--- src/rtl/rf_write_arbiter_pkg.sv ---
// rf_write_arbiter_pkg: shared widths, write-entry type and one-hot helper for the register-bank write arbiter
package rf_write_arbiter_pkg;
   localparam int ADDR_W = 5;
   localparam int DATA_W = 32;
   localparam int EXT_REG_DEF = 19;
   typedef struct packed {
      logic [ADDR_W-1:0] addr;
      logic [DATA_W-1:0] data;
      logic              ext_valid;
      logic [DATA_W-1:0] ext_data;
   } wr_entry_t;
   function automatic logic [31:0] onehot32(input logic [ADDR_W-1:0] a);
      return 32'(1) << a;
   endfunction
endpackage

--- src/rtl/rf_wr_fifo.sv ---
// rf_wr_fifo: per-requester write FIFO; exposes every slot and its valid bit so the pending mask can see queued writes
module rf_wr_fifo
   import rf_write_arbiter_pkg::*;
#(
   parameter int DEPTH = 2
) (
   input  logic                    clk,
   input  logic                    reset,
   input  logic                    flush_i,
   input  logic                    push_i,
   input  logic                    pop_i,
   input  wr_entry_t               din_i,
   output wr_entry_t               dout_o,
   output logic                    full_o,
   output logic                    empty_o,
   output wr_entry_t [DEPTH-1:0]   mem_o,
   output logic [DEPTH-1:0]        vld_o
);
   localparam int AW = DEPTH > 1 ? $clog2(DEPTH) : 1;
   logic [AW-1:0] rd_q, rd_d, wr_q, wr_d;
   logic [DEPTH-1:0] vld_q, vld_d;
   wr_entry_t [DEPTH-1:0] mem_q, mem_d;
   logic do_push, do_pop;
   function automatic logic [AW-1:0] nxt(input logic [AW-1:0] p);
      return (p == AW'(DEPTH - 1)) ? '0 : p + 1'b1;
   endfunction
   // live slots are contiguous, so the valid bits alone give full/empty
   assign full_o  = &vld_q;
   assign empty_o = ~|vld_q;
   assign do_push = push_i & ~full_o & ~flush_i;
   assign do_pop  = pop_i & ~empty_o & ~flush_i;
   assign dout_o  = mem_q[rd_q];
   assign mem_o   = mem_q;
   assign vld_o   = vld_q;
   always_comb begin
      mem_d = mem_q;
      vld_d = vld_q;
      rd_d  = rd_q;
      wr_d  = wr_q;
      if (do_push) begin
         mem_d[wr_q] = din_i;
         vld_d[wr_q] = 1'b1;
         wr_d        = nxt(wr_q);
      end
      if (do_pop) begin
         vld_d[rd_q] = 1'b0;
         rd_d        = nxt(rd_q);
      end
      if (flush_i) begin
         vld_d = '0;
         rd_d  = '0;
         wr_d  = '0;
      end
   end
   always_ff @(posedge clk or posedge reset) begin
      if (reset) begin
         mem_q <= '0;
         vld_q <= '0;
         rd_q  <= '0;
         wr_q  <= '0;
      end else begin
         mem_q <= mem_d;
         vld_q <= vld_d;
         rd_q  <= rd_d;
         wr_q  <= wr_d;
      end
   end
endmodule

--- src/rtl/rf_write_arbiter.sv ---
// rf_write_arbiter: round-robin sharing of the bank's single write port, with registered outputs,
// an extension-register shadow that every write re-drives, and a pending-write hazard mask
module rf_write_arbiter
   import rf_write_arbiter_pkg::*;
#(
   parameter int NREQ    = 2,
   parameter int DEPTH   = 2,
   parameter int EXT_REG = EXT_REG_DEF
) (
   input  logic                     clk,
   input  logic                     reset,
   input  logic                     flush,
   input  logic [NREQ-1:0]          req_valid,
   output logic [NREQ-1:0]          req_ready,
   input  logic [NREQ*ADDR_W-1:0]   req_addr,
   input  logic [NREQ*DATA_W-1:0]   req_data,
   input  logic [NREQ-1:0]          req_ext_valid,
   input  logic [NREQ*DATA_W-1:0]   req_ext_data,
   output logic                     RegWrite,
   output logic [ADDR_W-1:0]        wrAddr,
   output logic [DATA_W-1:0]        wrData,
   output logic [DATA_W-1:0]        wrDataExt,
   output logic [31:0]              pending_mask,
   output logic [DATA_W-1:0]        ext_shadow
);
   localparam int PW = $clog2(NREQ);
   localparam logic [ADDR_W-1:0] EXT_A = ADDR_W'(EXT_REG);
   logic [NREQ-1:0] full, empty, pop;
   wr_entry_t head [NREQ];
   wr_entry_t [DEPTH-1:0] mem [NREQ];
   logic [DEPTH-1:0] vld [NREQ];
   logic gnt, go;
   logic [PW-1:0] gnt_idx, ptr_q, ptr_d;
   wr_entry_t sel;
   logic rw_q, rw_d, sext_q, sext_d;
   logic [ADDR_W-1:0] addr_q, addr_d;
   logic [DATA_W-1:0] data_q, data_d, ext_q, ext_d;
   for (genvar g = 0; g < NREQ; g++) begin : g_fifo
      wr_entry_t din;
      assign din = '{addr: req_addr[g*ADDR_W +: ADDR_W], data: req_data[g*DATA_W +: DATA_W],
                     ext_valid: req_ext_valid[g], ext_data: req_ext_data[g*DATA_W +: DATA_W]};
      assign req_ready[g] = ~full[g];
      rf_wr_fifo #(.DEPTH(DEPTH)) u_fifo (
         .clk(clk), .reset(reset), .flush_i(flush), .push_i(req_valid[g]), .pop_i(pop[g]),
         .din_i(din), .dout_o(head[g]), .full_o(full[g]), .empty_o(empty[g]),
         .mem_o(mem[g]), .vld_o(vld[g])
      );
   end
   always_comb begin
      gnt     = 1'b0;
      gnt_idx = '0;
      for (int k = 0; k < NREQ; k++)
         if (!gnt && !empty[(int'(ptr_q) + k) % NREQ]) begin
            gnt     = 1'b1;
            gnt_idx = PW'((int'(ptr_q) + k) % NREQ);
         end
   end
   assign go  = gnt & ~flush;
   assign sel = head[gnt_idx];
   // explicit ext data beats a direct write to the extension register, matching bank write order
   always_comb begin
      pop          = '0;
      pop[gnt_idx] = go;
      rw_d         = go;
      addr_d       = go ? sel.addr : addr_q;
      data_d       = go ? sel.data : data_q;
      sext_d       = go ? sel.ext_valid : sext_q;
      ext_d        = !go ? ext_q : sel.ext_valid ? sel.ext_data : (sel.addr == EXT_A) ? sel.data : ext_q;
      ptr_d        = !go ? ptr_q : (gnt_idx == PW'(NREQ - 1)) ? '0 : gnt_idx + 1'b1;
   end
   always_ff @(posedge clk or posedge reset) begin
      if (reset) begin
         rw_q   <= 1'b0;
         addr_q <= '0;
         data_q <= '0;
         sext_q <= 1'b0;
         ext_q  <= '0;
         ptr_q  <= '0;
      end else begin
         rw_q   <= rw_d;
         addr_q <= addr_d;
         data_q <= data_d;
         sext_q <= sext_d;
         ext_q  <= ext_d;
         ptr_q  <= ptr_d;
      end
   end
   always_comb begin
      pending_mask = '0;
      if (rw_q) pending_mask = onehot32(addr_q) | (sext_q ? onehot32(EXT_A) : '0);
      for (int i = 0; i < NREQ; i++)
         for (int j = 0; j < DEPTH; j++)
            if (vld[i][j])
               pending_mask = pending_mask | onehot32(mem[i][j].addr) | (mem[i][j].ext_valid ? onehot32(EXT_A) : '0);
   end
   assign RegWrite   = rw_q;
   assign wrAddr     = addr_q;
   assign wrData     = data_q;
   assign wrDataExt  = ext_q;
   assign ext_shadow = ext_q;
endmodule

--- config.mk ---
export PLATFORM = asap7
export DESIGN_NAME = rf_write_arbiter
export DESIGN_NICKNAME = d
export VERILOG_FILES = /design/src/rtl/rf_write_arbiter_pkg.sv /design/src/rtl/rf_wr_fifo.sv /design/src/rtl/rf_write_arbiter.sv
export SDC_FILE = /design/constraint.sdc
export NUM_CORES = 1
export LEC_CHECK = 0
export BUFFER_PORTS_ARGS = -buffer_cell BUFx2_ASAP7_75t_R
export CAP_MARGIN = 20
export CORE_ASPECT_RATIO = 0.6
export CORE_MARGIN = 2
export CORE_UTILIZATION = 55
export CORNER = TC
export DETAILED_ROUTE_END_ITERATION = 10
export PLACE_DENSITY = 0.87
export REMOVE_ABC_BUFFERS = 1
export SLEW_MARGIN = 20
export SYNTH_ARGS = -nofsm -noshare
export SYNTH_HDL_FRONTEND = slang
export SYNTH_HIERARCHICAL = 1
export SYNTH_MINIMUM_KEEP_SIZE = 0
export SYNTH_SLANG_ARGS = --single-unit
--- constraint.sdc ---
# times in ps, capacitances in fF
create_clock -name clk -period 780 [get_ports clk]
set_input_delay 117 -clock clk [delete_from_list [all_inputs] [get_ports clk]]
set_output_delay 117 -clock clk [all_outputs]
set_load 1 [all_outputs]
--- asap7_excerpts/config.mk ---
# From asap7/config.mk (excerpt)
# The design's config.mk overrides what is set with ?=.
export DONT_USE_CELLS          = *x1p*_ASAP7* *xp*_ASAP7*
export DONT_USE_CELLS          += SDF* ICG*
export PLACE_DENSITY ?= 0.60
export MIN_ROUTING_LAYER       ?= M2
export MIN_CLK_ROUTING_LAYER   ?= M4
export MAX_ROUTING_LAYER       ?= M7
--- asap7_excerpts/tech.lef ---
# From asap7/lef/asap7_tech_1x_201209.lef (excerpt)
LAYER M1
  TYPE ROUTING ;
  DIRECTION VERTICAL ;
  PITCH 0.036 ;
  WIDTH 0.018 ;
END M1
LAYER M2
  TYPE ROUTING ;
  DIRECTION HORIZONTAL ;
  WIDTH 0.018 ;
  PITCH 0.045 0.036 ;
END M2
LAYER M3
  TYPE ROUTING ;
  DIRECTION VERTICAL ;
  PITCH 0.036 ;
  WIDTH 0.018 ;
END M3
LAYER M4
  TYPE ROUTING ;
  DIRECTION HORIZONTAL ;
  PITCH 0.048 ;
  WIDTH 0.024 ;
END M4
LAYER M5
  TYPE ROUTING ;
  DIRECTION VERTICAL ;
  PITCH 0.048 ;
  WIDTH 0.024 ;
END M5
LAYER M6
  TYPE ROUTING ;
  DIRECTION HORIZONTAL ;
  PITCH 0.064 ;
  WIDTH 0.032 ;
END M6
LAYER M7
  TYPE ROUTING ;
  DIRECTION VERTICAL ;
  PITCH 0.064 ;
  WIDTH 0.032 ;
  TYPE ROUTING ;
  DIRECTION VERTICAL ;
END M7
# From asap7/lef/asap7sc7p5t_28_R_1x_220121a.lef (excerpt)
SITE asap7sc7p5t
  CLASS CORE ;
  SIZE 0.054 BY 0.270 ;
END asap7sc7p5t
--- asap7_excerpts/setRC.tcl ---
# From asap7/setRC.tcl (excerpt)
# Resistance in kohm and capacitance in fF, per um of wire. Final timing uses extracted values instead.
set_layer_rc -layer M2 -resistance 4.62311E-02 -capacitance 1.84542E-01
set_layer_rc -layer M3 -resistance 3.63251E-02 -capacitance 1.53955E-01
set_layer_rc -layer M4 -resistance 2.03083E-02 -capacitance 1.89434E-01
set_layer_rc -layer M5 -resistance 1.93005E-02 -capacitance 1.71593E-01
set_layer_rc -layer M6 -resistance 1.18619E-02 -capacitance 1.76146E-01
set_layer_rc -layer M7 -resistance 1.25311E-02 -capacitance 1.47030E-01
set_wire_rc -signal -resistance 3.23151E-02 -capacitance 1.73323E-01
set_wire_rc -clock -resistance 5.13971E-02 -capacitance 1.44549E-01
--- asap7_excerpts/cells.lib ---
/* An excerpt, not the whole library; the values are those that the flow read. Cells: for some kinds
   of gate, the type with the most total area after synthesis of run 1. It also covers part of the
   worst setup path after synthesis of run 1. Some of that path's arcs have their delay table, in
   full. Where several tables fit an arc's edges, the slowest sets its delay; tables that set no
   delay on this path are left out. Further tables are examples, with their first few index points
   only. All files have the units and conditions of the first. Everything else is left out. */
/* asap7/lib/NLDM/asap7sc7p5t_AO_RVT_TT_nldm_211120.lib.gz */
library (asap7sc7p5t_AO_RVT_TT_nldm_211120) {
  delay_model : table_lookup;
  capacitive_load_unit (1,ff);
  leakage_power_unit : "1pW";
  time_unit : "1ps";
  voltage_unit : "1V";
  nom_temperature : 25;
  nom_voltage : 0.7;
  operating_conditions (PVT_0P7V_25C) {
    process : 1;
    temperature : 25;
    voltage : 0.7;
  }
  lu_table_template (delay_template_7x7_x1) {
    variable_1 : input_net_transition;
    variable_2 : total_output_net_capacitance;
  }
  cell (AO21x1_ASAP7_75t_R) {
    area : 0.08748;
    pin (Y) {
      direction : output;
      function : "(A1 * A2) + (B)";
      max_capacitance : 46.08;
      timing () {
        related_pin : "B";
        timing_sense : positive_unate;
        timing_type : combinational;
        when : "(!A1 * A2)";
        cell_fall (delay_template_7x7_x1) {
          index_1 ("5, 10, 20, 40, 80, 160, 320");
          index_2 ("0.72, 1.44, 2.88, 5.76, 11.52, 23.04, 46.08");
          values ( \
            "20.81, 23.8612, 29.1279, 38.7999, 57.5879, 94.9455, 169.559", \
            "22.0584, 25.1099, 30.3734, 40.0511, 58.8442, 96.2096, 170.819", \
            "24.6174, 27.6486, 32.9208, 42.6057, 61.4042, 98.7667, 173.379", \
            "28.9417, 32.0751, 37.433, 47.1668, 65.987, 103.329, 177.942", \
            "35.149, 38.4277, 43.9538, 53.8348, 72.8262, 110.203, 184.794", \
            "44.1108, 47.6239, 53.3742, 63.4855, 82.4563, 120.003, 194.66", \
            "57.3373, 61.3034, 67.5283, 77.9373, 96.9572, 134.506, 209.271" \
          );
        }
      }
    }
    pin (A1) {
      direction : input;
      capacitance : 0.556025;
    }
    pin (A2) {
      direction : input;
      capacitance : 0.57002;
    }
    pin (B) {
      direction : input;
      capacitance : 0.570737;
    }
  }
}
/* asap7/lib/NLDM/asap7sc7p5t_INVBUF_RVT_TT_nldm_220122.lib.gz */
library (asap7sc7p5t_INVBUF_RVT_TT_nldm_211120) {
  lu_table_template (delay_template_7x7_x1) {
    variable_1 : input_net_transition;
    variable_2 : total_output_net_capacitance;
  }
  cell (BUFx2_ASAP7_75t_R) {
    area : 0.0729;
    leakage_power () {
      value : 136.426;
    }
    pin (Y) {
      direction : output;
      function : "A";
      max_capacitance : 92.16;
      timing () {
        related_pin : "A";
        timing_sense : positive_unate;
        timing_type : combinational;
        cell_fall (delay_template_7x7_x1) {
          index_1 ("5, 10, 20, 40, 80, 160, 320");
          index_2 ("1.44, 2.88, 5.76, 11.52, 23.04, 46.08, 92.16");
          values ( \
            "18.469, 21.5177, 26.7805, 36.4587, 55.2937, 92.8053, 167.651", \
            "20.1543, 23.2247, 28.4881, 38.1668, 57.0363, 94.5265, 169.396", \
            "23.8343, 26.8191, 32.0155, 41.7962, 60.6564, 98.2173, 173.081", \
            "30.2713, 33.4216, 38.7057, 48.4234, 67.1997, 104.667, 179.54", \
            "39.1506, 42.5447, 48.1008, 57.9234, 76.8625, 114.324, 189.127", \
            "51.4428, 55.2048, 61.1634, 71.2342, 90.1515, 127.804, 202.553", \
            "67.8243, 72.1925, 78.8022, 89.4095, 108.375, 145.638, 220.33" \
          );
        }
      }
    }
    pin (A) {
      direction : input;
      capacitance : 0.534279;
    }
  }
  cell (INVx1_ASAP7_75t_R) {
    area : 0.04374;
    leakage_power () {
      value : 51.1588;
    }
    pin (Y) {
      direction : output;
      function : "!A";
      max_capacitance : 46.08;
    }
    pin (A) {
      direction : input;
      capacitance : 0.619928;
    }
  }
}
/* asap7/lib/NLDM/asap7sc7p5t_OA_RVT_TT_nldm_211120.lib.gz */
library (asap7sc7p5t_OA_RVT_TT_nldm_211120) {
  lu_table_template (delay_template_7x7_x1) {
    variable_1 : input_net_transition;
    variable_2 : total_output_net_capacitance;
  }
  power_lut_template (power_template_7x7_x1) {
    variable_1 : input_transition_time;
    variable_2 : total_output_net_capacitance;
  }
  cell (OA21x2_ASAP7_75t_R) {
    area : 0.10206;
    leakage_power () {
      value : 177.822;
    }
    pin (Y) {
      direction : output;
      function : "(A1 * B) + (A2 * B)";
      max_capacitance : 92.16;
      timing () {
        related_pin : "A1";
        timing_sense : positive_unate;
        timing_type : combinational;
        cell_fall (delay_template_7x7_x1) {
          index_1 ("5, 10, 20, 40, 80, 160, 320");
          index_2 ("1.44, 2.88, 5.76, 11.52, 23.04, 46.08, 92.16");
          values ( \
            "23.8591, 27.3456, 33.0815, 43.1277, 62.1637, 99.7438, 174.61", \
            "25.1168, 28.5936, 34.3381, 44.4101, 63.4601, 101.034, 175.903", \
            "27.6404, 31.1131, 36.8611, 46.9376, 66.0017, 103.549, 178.44", \
            "32.2388, 35.7356, 41.5246, 51.5884, 70.4543, 108.009, 182.874", \
            "39.1001, 42.8197, 48.804, 59.0562, 78.017, 115.582, 190.418", \
            "49.133, 53.105, 59.41, 69.9982, 89.3092, 126.96, 201.885", \
            "63.2581, 67.6833, 74.4906, 85.5832, 104.962, 142.539, 217.486" \
          );
        }
      }
      internal_power () {
        related_pin : "B";
        when : "(!A1 * A2)";
        rise_power (power_template_7x7_x1) {
          index_1 ("5, 10, 20");
          index_2 ("1.44, 2.88");
          values ( \
            "0.171632, 0.179926", \
            "0.167973, 0.176017", \
            "0.163838, 0.167562" \
          );
        }
      }
    }
    pin (A1) {
      direction : input;
      capacitance : 0.554684;
    }
    pin (A2) {
      direction : input;
      capacitance : 0.584891;
    }
    pin (B) {
      direction : input;
      capacitance : 0.572654;
    }
  }
}
/* asap7/lib/NLDM/asap7sc7p5t_SEQ_RVT_TT_nldm_220123.lib */
library (asap7sc7p5t_SEQ_RVT_TT_nldm_220123) {
  power_lut_template (passive_power_template_7x1) {
    variable_1 : input_transition_time;
  }
  cell (DFFASRHQNx1_ASAP7_75t_R) {
    area : 0.37908;
    leakage_power () {
      value : 288.555;
    }
    pin (QN) {
      direction : output;
      function : "IQN";
      max_capacitance : 46.08;
    }
    pin (CLK) {
      direction : input;
      capacitance : 0.462899;
      internal_power () {
        when : "(!D * !RESETN * !SETN * !QN)";
        rise_power (passive_power_template_7x1) {
          index_1 ("5, 10");
          values ( \
            "0.267014, 0.264108" \
          );
        }
      }
    }
    pin (D) {
      direction : input;
      capacitance : 0.561679;
    }
    pin (RESETN) {
      direction : input;
      capacitance : 0.73979;
    }
    pin (SETN) {
      direction : input;
      capacitance : 1.07945;
    }
    ff (IQN,IQNN) {
      clear : "!SETN";
      clocked_on : "CLK";
      next_state : "!D";
      preset : "!RESETN";
    }
  }
}
/* asap7/lib/NLDM/asap7sc7p5t_SIMPLE_RVT_TT_nldm_211120.lib.gz */
library (asap7sc7p5t_SIMPLE_RVT_TT_nldm_211120) {
  cell (OR4x1_ASAP7_75t_R) {
    area : 0.10206;
    leakage_power () {
      value : 88.8269;
    }
    pin (Y) {
      direction : output;
      function : "(A) + (B) + (C) + (D)";
      max_capacitance : 46.08;
    }
    pin (A) {
      direction : input;
      capacitance : 0.596175;
    }
    pin (B) {
      direction : input;
      capacitance : 0.551855;
    }
    pin (C) {
      direction : input;
      capacitance : 0.547777;
    }
    pin (D) {
      direction : input;
      capacitance : 0.567232;
    }
  }
}
# == Word level (Yosys, flattened, before mapping) ==
# Cells that the tools add are included.
# op_classes
addsub,6
n_lt_le_gt_ge,13
n_eq_ne,1
n_shift,5
n_mux,63
n_bitwise,30
reduce_logical,19
# ops
operator,n
70-bit two-way mux,9
140-bit bitwise mux,2
32-bit two-way mux,7
32-bit by 20-bit OR with 32-bit output,5
"1-bit by 5-bit left shift with 32-bit output, first input constant",5
70-bit demux with 1-bit select,2
32-bit OR,4
20-bit two-way mux,5
1-bit two-way mux,27
"1-bit by 2-bit less-than comparator with 1-bit output, second input constant",6
2-bit two-way mux,6
2-bit nonzero test,5
1-bit AND,9
"1-bit adder, second input constant",6
2-bit AND,3
1-bit logical AND,6
2-bit AND reduction,3
1-bit demux with 1-bit select,5
"5-bit equality test, second input constant",1
"1-bit greater-or-equal comparator, second input constant",5
2-bit inverter,2
2-bit OR,2
2-bit OR reduction,2
1-bit logical NOT,3
other kinds (5),7
# totals
ff_bits,360
inputBits,145
elab_cells,165

# == Logic depth before layout (Yosys ltp) ==
# Gate-level depths: netlist of run 1.
# depth
ltp_word,17
mapped_depth,10
ltp_nobuf,7

# == Cells and area by module ==
# The synthesis of run 1 kept the hierarchy.
# modules_own_cells
mod,instances,cells_each,area_per_inst_um2,seq_area_each_um2
rf_wr_fifo,2,801,109.948,54.588
rf_write_arbiter,1,793,94.333,27.294

# == Worst setup path before layout of run 1 ==
# OpenSTA, ideal clock, no wires.
# synth_timing
kind,register -> register
startpoint,register g_fifo[1].u_fifo.rd_q
endpoint,"register ext_q[0], in the netlist ext_shadow[0]"
setup_ps,19.0
t_arrival_ps,367.2
setup_slack_ps,393.9
stages_incl_launch_ff,11
path_buffers,4
synth_period_minus_slack_ps,386.1
cell_sequence,DFFASRHQNx1 > BUFx2 > BUFx2 > BUFx2 > OA21x2 > OA211x2 > AO21x1 > AO221x1 > OAI21x1 > BUFx6f > AO31x2
# synth_lines
item,line,rtl
start: declaration,rf_wr_fifo.sv:20,"logic [AW-1:0] rd_q, rd_d, wr_q, wr_d;"
start signal: assignment,rf_wr_fifo.sv:64,rd_q <= rd_d;
end signal: assignment,rf_write_arbiter.sv:84,ext_q <= ext_d;
end: declaration,rf_write_arbiter.sv:37,"logic [DATA_W-1:0] data_q, data_d, ext_q, ext_d;"

# == Worst setup path after layout of run 1 ==
# layout_timing
startpoint,register g_fifo[1].u_fifo.vld_q[1]
endpoint,"register ext_q[30], in the netlist ext_shadow[30]"
# layout_between
elab_chain_cells,15
# layout_lines
item,line,rtl
start: declaration,rf_wr_fifo.sv:21,"logic [DEPTH-1:0] vld_q, vld_d;"
start signal: assignment,rf_wr_fifo.sv:63,vld_q <= vld_d;
2-bit OR reduction (*),rf_wr_fifo.sv:29,assign empty_o = ~|vld_q;
1-bit logical NOT (*),rf_wr_fifo.sv:29,
via empty[1],rf_write_arbiter.sv:28,"logic [NREQ-1:0] full, empty, pop;"
1-bit two-way mux (implied by the code) (3 in series),rf_write_arbiter.sv:53,if (!gnt && !empty[(int'(ptr_q) + k) % NREQ]) begin
1-bit logical NOT,rf_write_arbiter.sv:53,
1-bit logical AND,rf_write_arbiter.sv:53,
1-bit two-way mux,rf_write_arbiter.sv:53,
1-bit inverter with 2-bit output (implied by the code),rf_write_arbiter.sv:59,assign sel = head[gnt_idx];
70-bit two-way mux (implied by the code) (3 in series),rf_write_arbiter.sv:59,
5-bit equality test,rf_write_arbiter.sv:68,ext_d = !go ? ext_q : sel.ext_valid ? sel.ext_data : (sel.addr == EXT_A) ? sel.data : ext_q;
2-bit nonzero test (no line),n/a,
2-bit AND reduction (no line),n/a,
# Mark *: on every way through the listed nets, which the timed path passes. The rest lies on a longest branch. The select of a mux whose other input is x is not followed.
# A chain may end at the register's enable or synchronous reset.

# == Use of the excerpt's cells after synthesis of run 1 ==
# synth_cell_usage
cell_type,n,area_um2
DFFASRHQNx1,360,136.469
OA21x2,458,46.743
OR4x1,280,28.577
INVx1,391,17.102
BUFx2,225,16.402
AO21x1,88,7.698
types not in the excerpt (24),593,61.236
total,2395,314.228

# == Worst setup path after synthesis of run 1, arc by arc ==
# OpenSTA, ideal clock, no wires.
# synth_launch
kind,register -> register
launch_clk_at_ps,0.0
# synth_path_arcs
cell_type,arc,edge_in_out,in_slew_ps,fanout,load_cap_fF,cell_delay_ps
DFFASRHQNx1,CLK -> QN,rise -> fall,0.0,1,0.53,49.1
BUFx2,A -> Y,fall -> fall,19.5,8,4.36,29.3
BUFx2,A -> Y,fall -> fall,19.2,10,6.11,32.3
BUFx2,A -> Y,fall -> fall,24.9,10,5.55,33.3
OA21x2,A1 -> Y,fall -> fall,23.2,1,0.40,25.9
OA211x2,C -> Y,fall -> fall,8.5,1,0.57,35.7
AO21x1,B -> Y,fall -> fall,12.6,2,1.04,24.1
AO221x1,C -> Y,fall -> fall,11.9,6,3.59,43.1
OAI21x1,A2 -> Y,fall -> rise,30.8,5,5.80,37.1
BUFx6f,A -> Y,rise -> rise,58.3,10,10.95,34.2
AO31x2,A1 -> Y,rise -> rise,21.5,1,0.56,23.1
# synth_path_end
t_arrival_ps,367.2
t_required_ps,761.0
setup_slack_ps,393.9

==> reports/metrics.yaml, run 1 <==
status: "completed"
synth_commonest_cells: "458 x OA21x2, 391 x INVx1, 360 x DFFASRHQNx1, 280 x OR4x1, 225 x BUFx2"
cts_root_buf: "BUFx8"
async_flop_share: 1.00
max-slew-margin-rel: 0.178
required_ps: 853
yosysUniqueCellTypes: 30
ys_seq_area_frac: 0.434
final_nets: 3001
start_kind: "flip-flop"
drt-total-wl_mm: 8.79
synth-main-ff-cell: "DFFASRHQNx1"
drv_cap: 0
placed_area_um2: 341
ys_ff_latch: 360
synth_comb_area_leader: "compound AO/OA/AOI/OAI gates"
drc: 0
wire_per_inst_um: 2.90
dieArea_um2: 785
grt_pass1_wl_mm: 13.0
synth_compound_area_frac: 0.240
die_w_um: 34.9
yosys_warnings: 34
drv_slew: 0
htree_levels: 1
period_share: 0.726
m2Wirelength_mm: 2.54
cts_hold_buf: 0
min_path_type: "primary input to async pin"
maxClockFrequency_mhz: 1760
via_per_inst: 8.44
syn2layout_area_growth_pct: 11.3
syn_area_um2: 314
num_rows: 67
cp-startpoint: "g_fifo[1].u_fifo/vld_o[1]"
synth_top_area_frac: 0.434
cts-buffers-inserted: 19
r2r_end: "ext_shadow[30]"
seq_area_um2: 136
grt_util_all_layers: 0.129
fin_hold_ws_ps: 49.6
r2r-start: "g_fifo[1].u_fifo/vld_o[1]"
hold_viol_final: 0
path_max_fanout: 36
path_class: "flip-flop to flip-flop"
worstMarginPinSlew_ps: 263
path_clk_slew_ps: 20
design_area_um2: 350
synthAdderAreaFrac: 0
clock_skew_ps: 11.5
hpwlAfterDp_mm: 6.02
ff2ff_path_depth: 8
io_pins: 281
vias: 25633
finalCriticalPeriod_ps: 567
syn_inst: 2395
clockBufferDepth: 3
multiInputGateArea_um2: 143
wl_m4_mm: 1.78
nFillCells: 2712
post-synth-top-count-cell: "OA21x2"
post-cts-setup-buffers: 0
ys_top_cells_by_area: "DFFASRHQNx1 43%, OA21x2 15%, OR4x1 9.1%"
finalSetupViolCount: 0
core_area_um2: 557
insertion_delay_ps: 94
crit_path_end: "ext_shadow[30]"
numClockSinks: 360
cp-end-kind: "flip-flop"
grt-ovfl-total: 0
yosysTopAreaCell: "DFFASRHQNx1"
ir_drop_uv: 2370
numPortBuffers: 280
r2r_slack_ps: 213
drt_iter0_markers: 809
grt_max_degree: 115
die_h_um: 22.5
synth-simple-area-share: 0.215
synthXorXnorAreaFrac: 0.00102
powerDensity_nw_per_um2: 5870
cts_resized: 0
avgSynthCellArea_um2: 0.131
arrival_ps: 640
p_leak_nw: 241
antenna_left: 0
final_layout_size_suffix_gt1_frac: 0.362
rsz0062_at_grt: "false"
gp_congestion: 0.647
wl_m3_mm: 4.04
start_util: 0.564
drtPass1Iterations: 4
n_antenna_cell: 0
cts_tree: "built"
grt_pass1_vias: 22580
[metrics by stage]
step           TNS (ps)  std cells  setup slack [ps]  power, mW   util
2_1_floorplan    -33180       2520              -209       1.45      -
3_3_place_gp          0       2997               230       1.65  0.612
3_5_place_dp          0       2999               225       1.67  0.613
4_1_cts               0       3032               218       2.04  0.626
5_1_grt               0       3036               204       2.11  0.628
6_report              0       3036               213       2.05  0.628
[state kept, by name, summed over array words and instances (netlist names)]
| signal | count |
|---|---|
| ext_shadow | 32 |
| wrData | 32 |
| g_fifo.u_fifo/rd_q | 2 |
| sext_q | 1 |
| g_fifo.u_fifo/vld_o | 4 |
| g_fifo.u_fifo/wr_q | 2 |
| g_fifo.u_fifo/mem_o | 280 |
| RegWrite | 1 |
| wrAddr | 5 |
| ptr_q | 1 |
[where the power goes]
group          switching [mW]  internal, mW  leakage [nW]
logic                   0.432         0.424           163
registers              0.0829         0.732          66.8
clock network           0.194         0.188          11.3
[cell families (layout without fill, tap and decap cells)]
logic type             count (synthesis)  in the layout
AO/OA/AOI/OAI                        687            687
XOR/XNOR                               2              2
buffers and inverters                625            741
flip-flops                           360            360
other                                  3            360
AND/OR/NAND/NOR                      718            718
[worst min-delay path by stage]
| stage | end | cells past startpoint |
|---|---|---|
| floorplan | wrAddr[4] | 1 |
| global placement | ptr_q | 1 |
| detailed placement | ptr_q | 1 |
| CTS | g_fifo[1].u_fifo/mem_o[103] | 2 |
| global route | g_fifo[1].u_fifo/mem_o[103] | 2 |
| finish | g_fifo[1].u_fifo/mem_o[103] | 2 |
[layer usage]
| metal | track usage | vias up | share of wire |
|---|---|---|---|
| M1 | - | 8681 | - |
| M6 | 0 | 0 | 0.0036 |
| M7 | 0 | - | 0 |
| M2 | 0.292 | 13428 | 0.29 |
| M5 | 0.0306 | 40 | 0.045 |
| M3 | 0.249 | 3078 | 0.46 |
| M4 | 0.0607 | 406 | 0.20 |
[worst max-delay path, stage by stage, from the launching register on]
cell         delay (ps)
DFFASRHQNx1          74
AND2x2               41
INVx1                17
OA21x2               85
AOI22x1              25
OR2x2                68
OAI21x1             112
BUFx3                70
AO31x2               35
[area by class of cell]
type,count,share of cell area
Multi-Input combinational cell,1407,0.410
Inverter,393,0.0496
Clock buffer,27,0.0197
Timing Repair Buffer,315,0.0702
Tap cell,168,0.0140
Tie cell,360,0.0450
Sequential cell,360,0.390
Clock inverter,6,0.00167
[cells in the final DEF, fill, tap and decap left out, types with 7 or more instances in the layout]
cell type and n:
OA21x2 458, NOR2x1 7, OA211x2 37, AND2x2 86
NAND2x1 176, AND4x1 13, AND3x1 56, INVx1 388
BUFx16f 18, AO22x1 12, BUFx8 8, AO31x2 32
BUFx2 281, OR4x1 280, OR2x2 66, TIEHIx1 360
BUFx3 24, OR3x1 27, BUFx6f 10, AO32x1 32
AO21x1 86, DFFASRHQNx1 360, AO221x1 15
No activity file was read; power rests on OpenSTA's default activity.
==> run 2, diff against run 1 <==
==> constraint.sdc (replaced) <==
# times in ps, capacitances in fF
create_clock -name clk -period 566 [get_ports clk]
set_input_delay 84.9 -clock clk [delete_from_list [all_inputs] [get_ports clk]]
set_output_delay 84.9 -clock clk [all_outputs]
set_load 1 [all_outputs]
==> reports/metrics.yaml, run 2 (synthesis gave the netlist of run 1 again) <==
m2Wirelength_mm: 2.62  # +3.2%
cts_resized: 0  # unchanged
dieArea_um2: 785  # unchanged
final_layout_size_suffix_gt1_frac: 0.362  # unchanged
clock_skew_ps: 11.1  # -0.397 ps
dr.max_layer_used: "M7"
p_int_mw: 1.84  # +37%
powerDensity_nw_per_um2: 7990  # +36%
path_class: "flip-flop to primary output"
rsz0062_at_grt: "false"
gp_congestion: 0.706  # +9.2%
htree_levels: 1  # unchanged
num_rows: 67  # unchanged
period_share: 0.863
worstPathCellList: "INVx1 -> INVx1 -> AND3x1 -> AND4x1 -> AO21x1 -> AO221x1 -> AO21x1 -> BUFx2"
crit_slowest_cell: "DFFASRHQNx1"
crit_buf_inv: 3  # +1
wl_m3_mm: 3.92  # -3.0%
n_antenna_cell: 0  # unchanged
grt_pass1_vias: 22689  # +0.48%
syn2layout_area_growth_pct: 11.3  # about the same
drtPass1Iterations: 5  # +1
ir_drop_uv: 3290  # +39%
numPortBuffers: 280  # unchanged
power_switching_share: 0.340  # -0.00547
via_per_inst: 8.44  # about the same
hpwlAfterDp_mm: 5.77  # -4.1%
comb_power_share: 0.416  # about the same
fin_hold_ws_ps: 8.28  # -41.3 ps
wl_m4_mm: 1.75  # -1.8%
p_sw_mw: 0.950  # +34%
cts_tree: "built"
start_util: 0.564  # unchanged
cts_hold_buf: 0  # unchanged
r2r_slack_ps: 137  # -76 ps
finalCriticalPeriod_ps: 488
seq_area_um2: 136  # unchanged
cts-buffers-inserted: 19  # unchanged
final_nets: 3005  # +0.13%
die_w_um: 34.9  # unchanged
layout_common_cells: "458 x OA21x2, 388 x INVx1, 360 x DFFASRHQNx1, 360 x TIEHIx1, 282 x BUFx2"
status: "completed"
maxClockFrequency_mhz: 2050
insertion_delay_ps: 92  # -3 ps
setup_ws_ps: 77.6  # -136 ps
cts_root_buf: "BUFx8"
grt_max_degree: 132  # +15%
wire_per_inst_um: 2.89  # -0.34%
start_kind: "flip-flop"
final_common_cell: "OA21x2"
max-slew-margin-rel: 0.0736  # -0.104
arrival_ps: 404  # -236 ps
path_delay_family: "buffers and inverters"
min_path_type: "primary input to async pin"
grt_util_all_layers: 0.128  # -0.00111
r2r_end: "ext_shadow[9]"
drv_slew: 0  # unchanged
p_leak_nw: 241  # -0.29%
seqPwrFrac: 0.403  # +0.006
clockBufferDepth: 3  # unchanged
numClockSinks: 360  # unchanged
core_area_um2: 557  # unchanged
drt_iter0_markers: 780  # -3.6%
vias: 25612  # -0.082%
grt_pass1_wl_mm: 12.9  # -0.69%
place_ws_ps: 155  # -70.5 ps
path_max_fanout: 15  # -58%
grt-ovfl-total: 0  # unchanged
cp-end-kind: "primary output"
multiInputGateArea_um2: 143  # unchanged
worst-path-stages: 8  # unchanged
hold_viol_final: 0  # unchanged
post-cts-setup-buffers: 0  # unchanged
r2r-start: "g_fifo[0].u_fifo/rd_q"
setup_tns_ps: 0  # unchanged
antenna_left: 0  # unchanged
largest_register_ffs: 280  # unchanged
finalSetupViolCount: 0  # unchanged
nFillCells: 2811  # +3.7%
drt-total-wl_mm: 8.76  # -0.34%
timing.critical_path.slowest_cell_delay_ps: 59  # -53 ps
io_pins: 281  # unchanged
clkPwrFrac: 0.181  # -0.005
worstMarginPinSlew_ps: 296  # +33.4 ps
drv_cap: 0  # unchanged
ff2ff_path_depth: 7  # -1
drc: 0  # unchanged
required_ps: 481  # -372 ps
path_clk_slew_ps: 20  # about the same
die_h_um: 22.5  # unchanged
## run 2: cell count changes in the layout (fill, tap and decap cells not counted)
cell / delta
BUFx10: +3
BUFx2: +1
BUFx3: +3
BUFx6f: -1
BUFx8: -2
INVx4: -2
INVx5: -1
INVx8: -1
## run 2: worst max-delay path by stage
stage	startpoint	to
floorplan	g_fifo[0].u_fifo/rd_q	ext_shadow[0]
global placement	g_fifo[0].u_fifo/vld_o[0]	ext_shadow[8]
detailed placement	g_fifo[0].u_fifo/vld_o[0]	ext_shadow[8]
CTS	g_fifo[1].u_fifo/mem_o[137]	pending_mask[25]
global route	g_fifo[1].u_fifo/mem_o[137]	pending_mask[25]
finish	g_fifo[1].u_fifo/mem_o[137]	pending_mask[25]
## run 2: power groups by stage
stage | sequential, mW | combinational, mW | clock (mW)
floorplan | 1.14 | 0.862 | 0
global placement | 1.14 | 1.13 | 0
detailed placement | 1.14 | 1.15 | 0
CTS | 1.13 | 1.15 | 0.505
global route | 1.13 | 1.21 | 0.526
finish | 1.13 | 1.16 | 0.507
## run 2: layout make-up
class | instances | share of cell area
multi-input cells | 1407 | 0.409
flip-flops and latches | 360 | 0.390
repair buffers | 319 | 0.0717
inverters | 393 | 0.0496
tie cells | 360 | 0.0450
clock buffers | 27 | 0.0195
well taps | 168 | 0.0140
clock inverters | 2 | 0.000459
## run 2: layer usage
layer	vias up	GRT usage
M7	-	0.000574
M2	13413	0.298
M6	2	0
M4	440	0.0550
M5	26	0.0351
M3	3046	0.240
M1	8685	-
## run 2: per-stage QoR
| step | instances | util | cell area (µm²) | power, mW |
|---|---|---|---|---|
| floorplan | 2520 | - | 313 | 2.00 |
| global placement | 3005 | 0.614 | 342 | 2.26 |
| detailed placement | 3005 | 0.614 | 342 | 2.29 |
| CTS | 3034 | 0.627 | 349 | 2.78 |
| global route | 3036 | 0.628 | 350 | 2.87 |
| finish | 3036 | 0.628 | 350 | 2.79 |
